--- config.mk ---
export PLATFORM = asap7
export DESIGN_NAME = sync_fifo
export DESIGN_NICKNAME = d
export VERILOG_FILES = /design/src/rtl/fifo_pkg.sv /design/src/rtl/fifo_mem.sv /design/src/rtl/sync_fifo.sv
export SDC_FILE = /design/constraint.sdc
export NUM_CORES = 1
export LEC_CHECK = 0
export ABC_AREA = 0
export BUFFER_PORTS_ARGS = -buffer_cell BUFx3_ASAP7_75t_R
export CORE_MARGIN = 1.5
export CORE_UTILIZATION = 55
export CORNER = TC
export DETAILED_ROUTE_END_ITERATION = 10
export GPL_TIMING_DRIVEN = 0
export HOLD_SLACK_MARGIN = 3.0
export PLACE_DENSITY = 0.87
export SLEW_MARGIN = 10
export SYNTH_ARGS = -nofsm -noshare
export SYNTH_HDL_FRONTEND = slang
export SYNTH_SLANG_ARGS = --single-unit
--- constraint.sdc ---
# times in ps, capacitances in fF
create_clock -name clk -period 295 [get_ports clk]
set_input_delay 59 -clock clk [delete_from_list [all_inputs] [get_ports clk]]
set_output_delay 59 -clock clk [all_outputs]
set_load 3 [all_outputs]
--- src/rtl/fifo_pkg.sv ---
// -----------------------------------------------------------------------------
// fifo_pkg
// Shared definitions for the synchronous FIFO:
//   - read-mode encodings selected by the FWFT parameter
//   - helpers deriving depth and pointer width from the address width
// -----------------------------------------------------------------------------
package fifo_pkg;

  // Read-port behaviour. STD returns the popped word one cycle after the read;
  // FALL (first-word-fall-through) always presents the head word.
  typedef enum logic {
    FWFT_STD  = 1'b0,
    FWFT_FALL = 1'b1
  } fwft_mode_e;

  // Number of storage entries for a given address width.
  function automatic int fifo_depth(input int addr_len);
    return 1 << addr_len;
  endfunction

  // Pointers carry one extra wrap bit so full and empty can be told apart
  // when the address bits are equal.
  function automatic int fifo_ptr_w(input int addr_len);
    return addr_len + 1;
  endfunction

endpackage

--- src/rtl/fifo_mem.sv ---
// -----------------------------------------------------------------------------
// fifo_mem
// Register-array storage for sync_fifo: DEPTH x DATA_LEN words, one
// synchronous write port and one asynchronous (combinational) read port.
// The array is deliberately not reset; the control logic in sync_fifo decides
// which entries are meaningful.
//
// Ports:
//   clk      in   write clock (rising edge)
//   i_we     in   write enable
//   i_waddr  in   write address
//   i_wdata  in   write word
//   i_raddr  in   read address
//   o_rdata  out  word stored at i_raddr
// -----------------------------------------------------------------------------
module fifo_mem
  import fifo_pkg::*;
#(
  parameter int DATA_LEN = 8,
  parameter int ADDR_LEN = 3
) (
  input  logic                clk,
  input  logic                i_we,
  input  logic [ADDR_LEN-1:0] i_waddr,
  input  logic [DATA_LEN-1:0] i_wdata,
  input  logic [ADDR_LEN-1:0] i_raddr,
  output logic [DATA_LEN-1:0] o_rdata
);

  localparam int DEPTH = fifo_depth(ADDR_LEN);

  logic [DATA_LEN-1:0] r_mem [DEPTH];

  always_ff @(posedge clk) begin
    if (i_we) begin
      r_mem[i_waddr] <= i_wdata;
    end
  end

  assign o_rdata = r_mem[i_raddr];

endmodule

--- src/rtl/sync_fifo.sv ---
// -----------------------------------------------------------------------------
// sync_fifo
// Single-clock FIFO with registered status flags, sticky error flags, flush,
// and a choice of standard (registered) or first-word-fall-through read port.
//
// Parameters:
//   DATA_LEN   word width
//   ADDR_LEN   address width, DEPTH = 2**ADDR_LEN
//   FWFT       0 = standard registered read, 1 = first-word-fall-through
//   AF_THRESH  almost_full when count >= AF_THRESH
//   AE_THRESH  almost_empty when count <= AE_THRESH
//
// Ports:
//   clk           in   clock, rising edge
//   rst           in   synchronous active-high reset, overrides everything
//   flush         in   discard all stored entries
//   wr_en/wr_data in   write request / word
//   rd_en         in   read request (pops head word in FWFT mode)
//   err_clr       in   clear sticky overflow/underflow
//   rd_data       out  read word
//   rd_valid      out  rd_data valid
//   full, empty, almost_full, almost_empty  out  registered status flags
//   count         out  occupancy 0..DEPTH
//   overflow, underflow  out  sticky error flags
// -----------------------------------------------------------------------------
module sync_fifo
  import fifo_pkg::*;
#(
  parameter int DATA_LEN  = 8,
  parameter int ADDR_LEN  = 3,
  parameter int FWFT      = 0,
  parameter int AF_THRESH = (1 << ADDR_LEN) - 1,
  parameter int AE_THRESH = 1
) (
  input  logic                clk,
  input  logic                rst,
  input  logic                flush,
  input  logic                wr_en,
  input  logic [DATA_LEN-1:0] wr_data,
  input  logic                rd_en,
  input  logic                err_clr,
  output logic [DATA_LEN-1:0] rd_data,
  output logic                rd_valid,
  output logic                full,
  output logic                empty,
  output logic                almost_full,
  output logic                almost_empty,
  output logic [ADDR_LEN:0]   count,
  output logic                overflow,
  output logic                underflow
);

  localparam int                DEPTH = fifo_depth(ADDR_LEN);
  localparam int                PTR_W = fifo_ptr_w(ADDR_LEN);
  localparam fwft_mode_e        MODE  = (FWFT != 0) ? FWFT_FALL : FWFT_STD;
  localparam logic [PTR_W-1:0]  ONE   = PTR_W'(1);
  localparam logic [PTR_W-1:0]  AF_T  = PTR_W'(AF_THRESH);
  localparam logic [PTR_W-1:0]  AE_T  = PTR_W'(AE_THRESH);

  logic [PTR_W-1:0]    r_wr_ptr;
  logic [PTR_W-1:0]    r_rd_ptr;
  logic [PTR_W-1:0]    r_count;
  logic                r_full;
  logic                r_empty;
  logic                r_almost_full;
  logic                r_almost_empty;
  logic                r_overflow;
  logic                r_underflow;

  logic                w_wr_acc;
  logic                w_rd_acc;
  logic                w_mem_we;
  logic [PTR_W-1:0]    w_wr_ptr_nxt;
  logic [PTR_W-1:0]    w_rd_ptr_nxt;
  logic [PTR_W-1:0]    w_count_nxt;
  logic                w_full_nxt;
  logic                w_empty_nxt;
  logic [DATA_LEN-1:0] w_head;

  // Acceptance uses only registered flags, so no input reaches a status flag
  // without passing through a register. Flush discards concurrent requests.
  assign w_wr_acc = wr_en && !r_full  && !flush;
  assign w_rd_acc = rd_en && !r_empty && !flush;
  assign w_mem_we = w_wr_acc && !rst;

  // ---------------------------------------------------------------------------
  // Storage
  // ---------------------------------------------------------------------------
  fifo_mem #(
    .DATA_LEN (DATA_LEN),
    .ADDR_LEN (ADDR_LEN)
  ) u_mem (
    .clk     (clk),
    .i_we    (w_mem_we),
    .i_waddr (r_wr_ptr[ADDR_LEN-1:0]),
    .i_wdata (wr_data),
    .i_raddr (r_rd_ptr[ADDR_LEN-1:0]),
    .o_rdata (w_head)
  );

  // ---------------------------------------------------------------------------
  // Next-state pointers and occupancy
  // ---------------------------------------------------------------------------
  always_comb begin
    w_wr_ptr_nxt = r_wr_ptr;
    w_rd_ptr_nxt = r_rd_ptr;
    w_count_nxt  = r_count;
    if (flush) begin
      w_wr_ptr_nxt = '0;
      w_rd_ptr_nxt = '0;
      w_count_nxt  = '0;
    end else begin
      // The extra wrap bit toggles naturally when the low bits roll over.
      if (w_wr_acc) w_wr_ptr_nxt = r_wr_ptr + ONE;
      if (w_rd_acc) w_rd_ptr_nxt = r_rd_ptr + ONE;
      case ({w_wr_acc, w_rd_acc})
        2'b10:   w_count_nxt = r_count + ONE;
        2'b01:   w_count_nxt = r_count - ONE;
        default: w_count_nxt = r_count;
      endcase
    end
  end

  assign w_empty_nxt = (w_wr_ptr_nxt == w_rd_ptr_nxt);
  assign w_full_nxt  = (w_wr_ptr_nxt[ADDR_LEN-1:0] == w_rd_ptr_nxt[ADDR_LEN-1:0]) &&
                       (w_wr_ptr_nxt[ADDR_LEN] != w_rd_ptr_nxt[ADDR_LEN]);

  // ---------------------------------------------------------------------------
  // Registered pointers, count and status flags
  // ---------------------------------------------------------------------------
  always_ff @(posedge clk) begin
    if (rst) begin
      r_wr_ptr       <= '0;
      r_rd_ptr       <= '0;
      r_count        <= '0;
      r_empty        <= 1'b1;
      r_full         <= 1'b0;
      r_almost_full  <= 1'b0;
      r_almost_empty <= 1'b1;
    end else begin
      r_wr_ptr       <= w_wr_ptr_nxt;
      r_rd_ptr       <= w_rd_ptr_nxt;
      r_count        <= w_count_nxt;
      r_empty        <= w_empty_nxt;
      r_full         <= w_full_nxt;
      r_almost_full  <= (w_count_nxt >= AF_T);
      r_almost_empty <= (w_count_nxt <= AE_T);
    end
  end

  // ---------------------------------------------------------------------------
  // Sticky error flags: a new error wins over err_clr; flush neither sets
  // nor clears them.
  // ---------------------------------------------------------------------------
  always_ff @(posedge clk) begin
    if (rst) begin
      r_overflow  <= 1'b0;
      r_underflow <= 1'b0;
    end else begin
      if (wr_en && r_full && !flush) begin
        r_overflow <= 1'b1;
      end else if (err_clr) begin
        r_overflow <= 1'b0;
      end
      if (rd_en && r_empty && !flush) begin
        r_underflow <= 1'b1;
      end else if (err_clr) begin
        r_underflow <= 1'b0;
      end
    end
  end

  // ---------------------------------------------------------------------------
  // Read port
  // ---------------------------------------------------------------------------
  if (MODE == FWFT_STD) begin : g_std_read
    logic [DATA_LEN-1:0] r_rd_data;
    logic                r_rd_valid;

    // Popped word appears the cycle after the read; rd_data holds otherwise.
    always_ff @(posedge clk) begin
      if (rst) begin
        r_rd_data  <= '0;
        r_rd_valid <= 1'b0;
      end else if (w_rd_acc) begin
        r_rd_data  <= w_head;
        r_rd_valid <= 1'b1;
      end else begin
        r_rd_valid <= 1'b0;
      end
    end

    assign rd_data  = r_rd_data;
    assign rd_valid = r_rd_valid;
  end else begin : g_fwft_read
    // Head word is presented straight from storage. When empty the output is
    // forced to zero so unreset storage never leaks out after reset.
    assign rd_data  = r_empty ? '0 : w_head;
    assign rd_valid = !r_empty;
  end

  assign full         = r_full;
  assign empty        = r_empty;
  assign almost_full  = r_almost_full;
  assign almost_empty = r_almost_empty;
  assign count        = r_count;
  assign overflow     = r_overflow;
  assign underflow    = r_underflow;

endmodule

==> results of run 1 <==
==> power breakdown <==
group	total [mW]	switching (mW)	internal, mW
sequential	0.421	0.0194	0.402
clock	0.249	0.130	0.118
combinational	0.118	0.0512	0.0671
total	0.788	0.201	0.587
==> layer usage <==
metal / vias to the layer above / GRT usage (%)
M7: - / 0
M2: 2286 / 19.2
M1: 1735 / -
M5: 2 / 2.10
M3: 288 / 14.2
M6: 0 / 0
M4: 29 / 1.76
==> state kept, by name, summed over array words and instances, names as in the netlist <==
register	flops
u_mem.r_mem	64
r_wr_ptr	4
rd_valid	1
full	1
count	4
almost_empty	1
rd_data	8
empty	1
almost_full	1
overflow	1
underflow	1
r_rd_ptr	4
==> cell usage after synthesis <==
master,count
DFFHQNx1,91
NAND2x1,72
XNOR2x2,8
OR4x1,2
INVx4,1
AO21x2,1
XNOR2x1,1
OA31x2,1
OR3x1,23
INVx1,62
AND2x2,6
OA211x2,33
AO22x1,2
XOR2x2,3
OA21x2,34
BUFx12f,3
INVx3,1
OA22x2,1
AOI211x1,1
AO21x1,52
AO221x1,1
OAI21x1,1
AND5x1,2
OR2x2,2
NOR3x2,1
AND2x4,1
AND5x2,1
AO32x1,2
FAx1,1
INVx2,2
BUFx3,10
NOR2x1,40
OR5x1,1
BUFx6f,7
AND3x1,19
BUFx4f,1
BUFx2,15
==> what timing repair did <==
item / in CTS / in global routing
setup buffers: 4 / 3
cloned: 0 / 0
pin swaps: 6 / 4
resized for setup: 3 / 2
endpoints found under the setup margin: 3 / 13
==> critical path, stage by stage (launching register included) <==
cell and delay, ps:
DFFHQNx1 59, AND2x4 28, AND3x4 29, FAx1 39
NOR2x1 23, AO22x2 32, XNOR2x2 29, OR3x1 30
INVx1 9
==> final cells by class <==
type,count,share of cell area (%)
inverters,66,4.14
clock inverters,3,0.687
flip-flops and latches,91,36.8
well taps,78,3.15
clock buffers,13,2.42
multi-input cells,312,43.1
repair buffers,37,4.56
plain buffers,34,5.17
==> stage by stage <==
| stage | hold WS (ps) | power, mW | setup TNS [ps] |
|---|---|---|---|
| final | 4.73 | 0.788 | 0 |
| after global routing | 4.72 | 0.806 | -0.972 |
| after CTS | 5.43 | 0.788 | -0.212 |
| after detailed placement | 65.2 | 0.553 | -85.3 |
| after global placement | 65.2 | 0.551 | -65.4 |
| after floorplan | 63.7 | 0.530 | -26.9 |
==> worst paths after layout <==
check / from / endpoint / cells past startpoint
setup / recovery: empty / count[2] / 8
hold reg to reg: u_mem.r_mem[5][1] / u_mem.r_mem[5][1] / 2
setup reg to reg: empty / count[2] / 8
hold / removal: rst / r_rd_ptr[2] / 2
==> logic make-up after synthesis <==
family	count (synthesis)	synth area share [%]
AOI/OAI and AO/OA	129	20.6
xor gates and xnor gates	12	3.02
adders and majority gates	1	0.318
buffers and inverters	102	10.7
DFF	91	41.3
and+or+nand+nor	170	24.0
==> results by group, run 1 <==
Placement
  – Inst Count DP: 613
  – Cell Area, Placed: 69.3 um2
  – Gpl congestion: 0.544
  – Hpwl dp: 861 um
  – IO Port Bufs: 30
  – Place WS: -32.9 ps

Global routing
  – Largest net degree at the start of global routing: 16
  – Total GRT Usage: 7.61%
  – Vias in the first global route: 3,966
  – First-pass GRT wire length: 1920 um
  – Grt ovf: 0

Clock network
  – CTS Buf Count: 9
  – Number of H-tree levels: 3
  – Clk pin slew, worst setup/hold paths: 27 ps
  – CTS sink cnt: 91
  – Clk Tree Root Cell: BUFx4
  – Clock Latency Late Sink: 68 ps
  – Clock buffer depth: 2
  – Hold-fix buffers, CTS: 0
  – CTS tree: built

Status
  – Run status: finished clean

Cells and area
  – Fin cells: 634
  – Share of layout cells above drive strength 1: 33.6%
  – Fin area: 72.2 um2
  – Util after Layout: 63.8%
  – Most common cell after layout, fill and taps aside: DFFHQNx1
  – Fillers: 538
  – # diodes: 0
  – Register Area: 26.6 um2
  – NumNets Final: 566
  – Most frequent cells in the layout: DFFHQNx1 (90), NAND2x1 (71), INVx1 (62), AO21x1 (52), BUFx3 (45)
  – Layout area overhead: 12.3%
  – Multi-input gate area: 31.1 um2

Floorplan
  – Die ar.: 191 um2
  – Initial Util: 56.8%
  – Die W: 13.8 um
  – Core Rows: 39
  – I/O pin cnt: 33
  – Die Ht: 13.8 um
  – Core region area: 113 um2

Timing
  – Fmax: 3490 MHz
  – Min setup slack post-route: 8.35 ps
  – Skew final: 5.74 ps
  – Slew HR: 71.4%
  – Fin. Hold Viols: 0
  – Worst-margin pin slew: 91.6 ps
  – Final worst path period need: 287 ps
  – Setup violations, final: 0
  – Part of the cycle the worst path needs: 97.2%
  – Pins Over Slew Limit: 0

Yosys
  – #FFs+latches synth: 91
  – Synth Cell Area: 64.3 um2
  – Syn_nets: 520
  – Post-synthesis cell type count: 37
  – Mapped Avg Cell Area: 0.127 um2
  – Synth top area cells: DFFHQNx1 (41%), NAND2x1 (9.8%), AO21x1 (7.1%)
  – Post-synth top area share: 41.3%
  – Yosys top cell by area: DFFHQNx1
  – Synth warnings: 1
  – Mapped Cells: 505
  – Sequential area share after synthesis: 41.3%

Setup path
  – Crit path DAT: 344 ps
  – Critical Path End Type: register
  – R2R Setup Slk: 8 ps
  – CP Max Fanout: 5
  – Crit path required time: 353 ps
  – Worst setup path class: reg2reg
  – CP startpoint kind: register

Drt
  – Antenna-violating nets left: 0
  – Routed M2 length: 471 um
  – M4 wire length: 147 um
  – Routed vias: 4,340
  – Max layer used: M6
  – Vias/cell: 6.85
  – Pre-antenna DRT Iters: 4
  – Final Routed Wirelength: 1190 um
  – Starting DRT DRC Count: 74
  – M3 wire length: 544 um
  – DRC viols: 0
  – DR WL/cell: 1.88 um

Worst hold path
  – Worst Hold Class: in2reg

Pwr
  – PwrDens: 10,900 nW/um2
  – Maximum vdd ir drop: 5.38 mV
  – Pleak: 73.2 nW

Job
  – Maxcap violations: 0
Power figures use the tool's default switching activity.
==> run 2: changes to the inputs <==
--- a/config.mk
+++ b/config.mk
@@ -14,3 +14,2 @@
 export GPL_TIMING_DRIVEN = 0
-export HOLD_SLACK_MARGIN = 3.0
 export PLACE_DENSITY = 0.87
--- a/constraint.sdc
+++ b/constraint.sdc
@@ -4,2 +4,2 @@
 set_output_delay 59 -clock clk [all_outputs]
-set_load 3 [all_outputs]
+set_load 0.5 [all_outputs]
==> run 2 against run 1 <==
Die area unchanged. Register-to-register slack barely moved. Combinational power is essentially flat. Critical path depth stayed put. Sequential cell count is the same. Sequential share of layout area is 0.45 points higher. Global-route usage decreased by 0.093 points. Sequential power is essentially flat. Worst hold slack better by 1.5 ps. Largest cell class unchanged. Largest power group unchanged. Highest routed layer unchanged.
==> results by group, run 2 (synthesis gave the netlist of run 1 again) <==
Worst hold path
  – Hold Startpoint: rst (unchanged)
  – Worst Hold Class: in2reg (unchanged)
  – WHS Endpoint: r_rd_ptr[1] (was r_rd_ptr[2])
  – Hold-critical path depth: 2 (unchanged)

Drt
  – Routed M2 length: 483 um (was 471 um)
  – Vias/cell: 6.80 (was 6.85)
  – Pre-antenna DRT Iters: 3 (was 4)
  – DRC viols: 0 (unchanged)
  – Routed vias: 4,302 (was 4,340)
  – M4 wire length: 131 um (was 147 um)
  – DR WL/cell: 1.88 um (about the same)
  – Starting DRT DRC Count: 129 (was 74)
  – Final Routed Wirelength: 1190 um (unchanged)
  – Antenna-violating nets left: 0 (unchanged)
  – M3 wire length: 550 um (was 544 um)

Clock network
  – Hold-fix buffers, CTS: 0 (unchanged)
  – CTS tree: built (unchanged)
  – CTS Buf Count: 9 (unchanged)
  – Clock Latency Late Sink: 65 ps (was 68 ps)
  – CTS sink cnt: 91 (unchanged)
  – Clock buffer depth: 2 (unchanged)
  – Clk Tree Root Cell: BUFx4 (unchanged)
  – Clk pin slew, worst setup/hold paths: 28 ps (was 27 ps)
  – Number of H-tree levels: 3 (unchanged)

Job
  – Maxcap violations: 0 (unchanged)

Setup path
  – R2R Setup Slk: 7 ps (was 8 ps)
  – Register-to-Register Path Depth: 8 (unchanged)
  – CP Max Fanout: 10 (was 5)
  – Critical Path End Type: register (unchanged)
  – CP startpoint kind: register (unchanged)
  – Worst r2r src: full (was empty)
  – Crit path required time: 349 ps (was 353 ps)
  – Worst setup path class: reg2reg (unchanged)
  – Crit path DAT: 342 ps (was 344 ps)
  – Crit Reg-Reg Endpoint: u_mem.r_mem[5][7] (was count[2])

Timing
  – Worst-margin pin slew: 86.0 ps (was 91.6 ps)
  – Skew final: 4.75 ps (was 5.74 ps)
  – RSZ-0062 raised after global routing: yes
  – Setup violations, final: 0 (unchanged)
  – Final worst path period need: 288 ps (was 287 ps)
  – Part of the cycle the worst path needs: 97.5% (was 97.2%)
  – Slew HR: 73.1% (was 71.4%)
  – Pins Over Slew Limit: 0 (unchanged)
  – Fin. Hold Viols: 0 (unchanged)
  – Fmax: 3480 MHz (was 3490 MHz)

Global routing
  – Vias in the first global route: 3,837 (was 3,966)
  – Total GRT Usage: 7.52% (was 7.61%)
  – Largest net degree at the start of global routing: 15 (was 16)
  – Grt ovf: 0 (unchanged)
  – First-pass GRT wire length: 1890 um (was 1920 um)

Floorplan
  – Initial Util: 56.8% (unchanged)
  – Core region area: 113 um2 (unchanged)
  – Core Rows: 39 (unchanged)
  – Die ar.: 191 um2 (unchanged)
  – I/O pin cnt: 33 (unchanged)
  – Die W: 13.8 um (unchanged)
  – Die Ht: 13.8 um (unchanged)

Placement
  – Gpl congestion: 0.567 (was 0.544)
  – Hpwl dp: 867 um (was 861 um)
  – Cell Area, Placed: 69.3 um2 (unchanged)
  – IO Port Bufs: 30 (unchanged)

Cells and area
  – # diodes: 0 (unchanged)
  – Max reg flops: 64 (unchanged)
  – Fin area: 71.3 um2 (was 72.2 um2)
  – NumNets Final: 565 (was 566)
  – Share of layout cells above drive strength 1: 33.5% (was 33.6%)
  – Layout area overhead: 11.0% (was 12.3%)
  – Top reg by flops: u_mem.r_mem (unchanged)
  – Most common cell after layout, fill and taps aside: DFFHQNx1 (unchanged)
  – Most frequent cells in the layout: DFFHQNx1 (90), NAND2x1 (71), INVx1 (62), AO21x1 (52), BUFx3 (44) (was DFFHQNx1 (90), NAND2x1 (71), INVx1 (62), AO21x1 (52), BUFx3 (45))

Status
  – Run status: finished clean (unchanged)

Pwr
  – Pleak: 71.8 nW (was 73.2 nW)
  – Total power: 742 uW (was 788 uW)
  – Maximum vdd ir drop: 4.19 mV (was 5.38 mV)
  – PwrDens: 10,400 nW/um2 (was 10,900 nW/um2)
run 2: changes by cell type in the layout (fill, tap and decap cells not counted), sizes merged:
cell | before | now
INV | 68 | 69
CKINVDC | 1 | 0
BUF | 84 | 83
run 2: worst max path at each step:
stage,slack [ps],from,depth (start not counted),endpoint
floorplan,-15,full,9,count[2]
global placement,-27,wr_en,10,count[2]
detailed placement,-31,wr_en,10,count[2]
CTS,0.3,full,8,u_mem.r_mem[7][7]
global route,-0.4,full,8,count[2]
finish,7,full,8,u_mem.r_mem[5][7]
run 2: stage by stage:
stage | setup WS [ps] | setup TNS, ps | util, % | std cells | hold slack (ps)
finish | 7.31 | 0 | 63.0 | 633 | 6.20
global route | -0.427 | -0.853 | 63.0 | 633 | 3.54
CTS | 0.295 | 0 | 63.0 | 633 | 4.96
detailed placement | -30.7 | -79.3 | 61.2 | 613 | 64.8
global placement | -27.2 | -66.9 | 61.2 | 613 | 65.1
floorplan | -15.3 | -27.8 | - | 505 | 63.7
run 2: what timing repair did:
action	4_1_cts	5_1_grt
setup endpoints to repair	3	17
pin swaps	4	6
gates resized for setup	1	2
setup buffers	4	2
run 2: area by class of cell:
class / count / area (um2)
Multi-Input combinational cell: 312 / 31.0
Inverter: 66 / 2.99
Clock buffer: 13 / 1.34
Fill cell: 561 / 41.8
Sequential cell: 91 / 26.6
Clock inverter: 3 / 0.248
Timing Repair Buffer: 36 / 3.18
Buffer: 34 / 3.73
Tap cell: 78 / 2.27
run 2: critical path: stages, from the launching register on:
cell	delay, ps
DFFHQNx2	67
BUFx4f	25
INVx2	11
OR5x1	50
OR3x1	40
BUFx6f	26
BUFx12f	21
NAND2x1	10
OA21x2	23
run 2: where the power goes:
group	total [mW]	switching [mW]	internal, mW
clock	0.205	0.123	0.0817
sequential	0.422	0.0196	0.402
combinational	0.116	0.0486	0.0673
total	0.742	0.191	0.551
run 2: per-layer routing:
| layer | up-vias | track usage [%] | part of all wire (%) |
|---|---|---|---|
| M1 | 1734 | - | - |
| M2 | 2279 | 18.7 | 41 |
| M3 | 264 | 14.1 | 46 |
| M4 | 23 | 2.27 | 11 |
| M5 | 2 | 1.80 | 1.8 |
| M6 | 0 | 0 | 0.084 |
| M7 | - | 0 | 0 |
==> run 3: changes to the inputs <==
Settings changed: CAP_MARGIN set to 10, CORE_UTILIZATION 55 to 61, PLACE_DENSITY 0.87 to 0.91, SYNTH_HIERARCHICAL set to 1, SYNTH_MINIMUM_KEEP_SIZE set to 0.
Clock period 295 ps to 303 ps, I/O delays scaled along.
==> run 3 against run 2 <==
The run now ends with setup timing unresolved. First-iteration DRC count is 3.9% higher. Design area is 2.3% higher. Worst hold slack better by 3.8 ps. Routed wire length is 1.6% higher. Synthesized area is 2.7% higher. Critical path depth stayed put. Sequential share of layout area is 0.85 points lower. Global-route usage is 0.76 points higher. Critical path type unchanged. Highest routed layer is now M5.
==> results by group, run 3 <==
Status
  – Run status: finished with violations (was finished clean)
  – Failing checks: setup timing

Timing
  – Min setup slack post-route: -2.73 ps (was 7.31 ps)
  – Setup violations, final: 1 (was 0)
  – Pins Over Slew Limit: 0 (unchanged)
  – Skew final: 7.49 ps (was 4.75 ps)
  – Fin. Hold Viols: 0 (unchanged)
  – Final worst path period need: 306 ps (was 288 ps)
  – Fmax: 3270 MHz (was 3480 MHz)
  – Slew HR: 81.2% (was 73.1%)
  – RSZ-0062 raised after global routing: yes (unchanged)
  – Fin Setup TNS: -2.73 ps (was 0 ps)
  – Part of the cycle the worst path needs: 101% (was 97.5%)
  – Worst-margin pin slew: 60.1 ps (was 86.0 ps)

Global routing
  – Largest net degree at the start of global routing: 16 (was 15)
  – First-pass GRT wire length: 1920 um (was 1890 um)
  – Grt ovf: 0 (unchanged)
  – Total GRT Usage: 8.28% (was 7.52%)
  – Vias in the first global route: 4,069 (was 3,837)

Clock network
  – Clock Latency Late Sink: 71 ps (was 65 ps)
  – CTS sink cnt: 91 (unchanged)
  – CTS tree: built (unchanged)
  – Number of H-tree levels: 3 (unchanged)
  – Clock buffer depth: 2 (unchanged)
  – Clk Tree Root Cell: BUFx2 (was BUFx4)
  – Clk pin slew, worst setup/hold paths: 48 ps (was 28 ps)
  – CTS Buf Count: 9 (unchanged)
  – Hold-fix buffers, CTS: 0 (unchanged)

Placement
  – Inst Count DP: 617 (was 613)
  – Hpwl dp: 884 um (was 867 um)
  – IO Port Bufs: 30 (unchanged)
  – Cell Area, Placed: 70.9 um2 (was 69.3 um2)
  – Gpl congestion: 0.535 (was 0.567)

Setup path
  – Critical Path End Type: register (unchanged)
  – CP Max Fanout: 3 (was 10)
  – Crit Reg-Reg Endpoint: almost_full (was u_mem.r_mem[5][7])
  – Slowest cell delay on critical path: 74 ps (was 67 ps)
  – Register-to-Register Path Depth: 8 (unchanged)
  – Worst setup path class: reg2reg (unchanged)
  – Worst r2r src: full (unchanged)
  – Crit-path cells: AND2x4 -> OR3x2 -> INVx3 -> FAx1 -> OR4x1 -> OA21x2 -> XNOR2x2 -> AO32x1 (was BUFx4f -> INVx2 -> OR5x1 -> OR3x1 -> BUFx6f -> BUFx12f -> NAND2x1 -> OA21x2)
  – Crit path DAT: 361 ps (was 342 ps)
  – CP startpoint kind: register (unchanged)
  – Crit path required time: 359 ps (was 349 ps)
  – Crit-path slowest cell: DFFHQNx1 (was DFFHQNx2)
  – R2R Setup Slk: -3 ps (was 7 ps)

Floorplan
  – Die ar.: 180 um2 (was 191 um2)
  – Core Rows: 38 (was 39)
  – Die W: 13.4 um (was 13.8 um)
  – Die Ht: 13.4 um (was 13.8 um)
  – Initial Util: 62.1% (was 56.8%)
  – Core region area: 106 um2 (was 113 um2)
  – I/O pin cnt: 33 (unchanged)

Yosys
  – Ys async rst share: 0% (unchanged)
  – Commonest cells post-synth: DFFHQNx1 (91), INVx1 (64), NAND2x1 (61), AO21x1 (56), NOR2x1 (50) (was DFFHQNx1 (91), NAND2x1 (72), INVx1 (62), AO21x1 (52), NOR2x1 (40))
  – Yosys top cell by area: DFFHQNx1 (unchanged)
  – Sequential area share after synthesis: 40.2% (was 41.3%)
  – Mapped Avg Cell Area: 0.129 um2 (was 0.127 um2)
  – Post-synthesis cell type count: 35 (was 37)
  – Syn_nets: 526 (was 520)
  – Count leader, synth: DFFHQNx1 (unchanged)
  – Synth warnings: 33 (was 1)
  – Mapped Cells: 511 (was 505)
  – Synth Cell Area: 66.0 um2 (was 64.3 um2)
  – Post-synth top area share: 40.2% (was 41.3%)
  – Top_reg_cell synth: DFFHQNx1 (unchanged)
  – #FFs+latches synth: 91 (unchanged)
  – Synth top area cells: DFFHQNx1 (40%), NAND2x1 (8.1%), AO21x1 (7.4%) (was DFFHQNx1 (41%), NAND2x1 (9.8%), AO21x1 (7.1%))

Worst hold path
  – Hold-critical path depth: 2 (unchanged)
  – Hold Startpoint: wr_data[5] (was rst)
  – Worst Hold Class: in2reg (unchanged)
  – WHS Endpoint: u_mem/r_mem[0][5] (was r_rd_ptr[1])

Pwr
  – PwrDens: 9300 nW/um2 (was 10,400 nW/um2)
  – Pleak: 75.3 nW (was 71.8 nW)
  – Maximum vdd ir drop: 5.91 mV (was 4.19 mV)
  – Total power: 679 uW (was 742 uW)

Cells and area
  – Fin cells: 639 (was 633)
  – Register Area: 26.5 um2 (was 26.6 um2)
  – Fin area: 73.0 um2 (was 71.3 um2)
  – Max reg flops: 64 (unchanged)
  – # diodes: 0 (unchanged)
  – Most common cell after layout, fill and taps aside: DFFHQNx1 (unchanged)
  – Layout area overhead: 10.5% (was 11.0%)
  – Util after Layout: 68.6% (was 63.0%)
  – NumNets Final: 573 (was 565)
  – Multi-input gate area: 32.2 um2 (was 31.0 um2)
  – Most frequent cells in the layout: DFFHQNx1 (91), INVx1 (63), NAND2x1 (60), AO21x1 (56), NOR2x1 (50) (was DFFHQNx1 (90), NAND2x1 (71), INVx1 (62), AO21x1 (52), BUFx3 (44))
  – Top reg by flops: u_mem/r_mem (was u_mem.r_mem)
  – Share of layout cells above drive strength 1: 32.9% (was 33.5%)
  – Fillers: 497 (was 561)

Drt
  – Vias/cell: 6.94 (was 6.80)
  – DR WL/cell: 1.89 um (was 1.88 um)
  – Routed vias: 4,434 (was 4,302)
  – DRC viols: 0 (unchanged)
  – Starting DRT DRC Count: 134 (was 129)
  – Final Routed Wirelength: 1210 um (was 1190 um)
  – Antenna-violating nets left: 0 (unchanged)
  – Pre-antenna DRT Iters: 3 (unchanged)

Job
  – Maxcap violations: 0 (unchanged)
[run 3: cell types whose count changed in the layout (fill, tap and decap cells not counted), sizes merged, moves of 7 or more]
cell,previous run,this run
OR3,23,6
OR4,2,16
NAND2,72,61
NOR2,40,50
AND3,19,12
OA211,33,40
[run 3: worst max-delay path by stage]
stage / depth (start not counted) / end / slack [ps] / startpoint
after floorplan: 8 / almost_full / 0.04 / full
after global placement: 9 / almost_full / -17 / wr_en
after detailed placement: 9 / almost_full / -21 / wr_en
after CTS: 9 / u_mem/r_mem[2][6] / -0.9 / full
after global routing: 8 / almost_full / -8 / full
final: 8 / almost_full / -3 / full
[run 3: worst max-delay path: cells and delay by family, from the launching register on]
family                     cells  cell delay, ps
and+or+nand+nor                3             107
DFF                            1              74
AOI/OAI and AO/OA              2              46
xor gates and xnor gates       1              30
adders and majority gates      1              21
buffers and inverters          1              13
[run 3: cell type report]
| cell class | count | share of cell area [%] |
|---|---|---|
| repair buffers | 36 | 4.32 |
| multi-input cells | 318 | 44.1 |
| clock inverters | 4 | 0.540 |
| well taps | 76 | 3.04 |
| inverters | 71 | 4.44 |
| plain buffers | 31 | 5.78 |
| flip-flops and latches | 91 | 36.4 |
| clock buffers | 12 | 1.44 |
[run 3: through the flow]
stage	setup WS [ps]	hold slack, ps
5_1_grt	-7.83	3.55
4_1_cts	-0.870	8.11
2_1_floorplan	0.0389	63.7
6_report	-2.73	9.95
3_3_place_gp	-17.0	65.0
3_5_place_dp	-20.7	65.0
[run 3: report_power, final]
group | total (mW) | switching, mW | internal (mW) | leakage [nW]
Combinational | 0.0934 | 0.0417 | 0.0516 | 53.9
Sequential | 0.400 | 0.0153 | 0.384 | 19.8
Clock | 0.186 | 0.125 | 0.0610 | 1.61
Total | 0.679 | 0.182 | 0.497 | 75.3
[run 3: what timing repair did]
item	4_1_cts	5_1_grt
resized for setup	0	1
cloned	0	0
pin swaps	2	4
setup buffers	4	2
setup endpoints to repair	9	9
[run 3: layer usage]
layer  vias to the layer above  wire length (um)  GRT usage [%]  share of wire, %
M7                           -                 0              0                 0
M6                           0                 0              0                 0
M5                           0                31           2.72               2.6
M4                          32               119           2.14               9.8
M3                         286               616           16.8                51
M2                        2318               441           18.5                36
M1                        1798                 -              -                 -
[run 3: logic make-up after synthesis]
group | count (synthesis) | share of synthesized area [%]
AND/OR/NAND/NOR | 166 | 22.9
adder cells (fa/ha/maj) | 1 | 0.309
buffers and inverters | 102 | 11.2
flip-flops | 91 | 40.2
XOR/XNOR | 6 | 1.48
AO/OA/AOI/OAI | 145 | 23.9
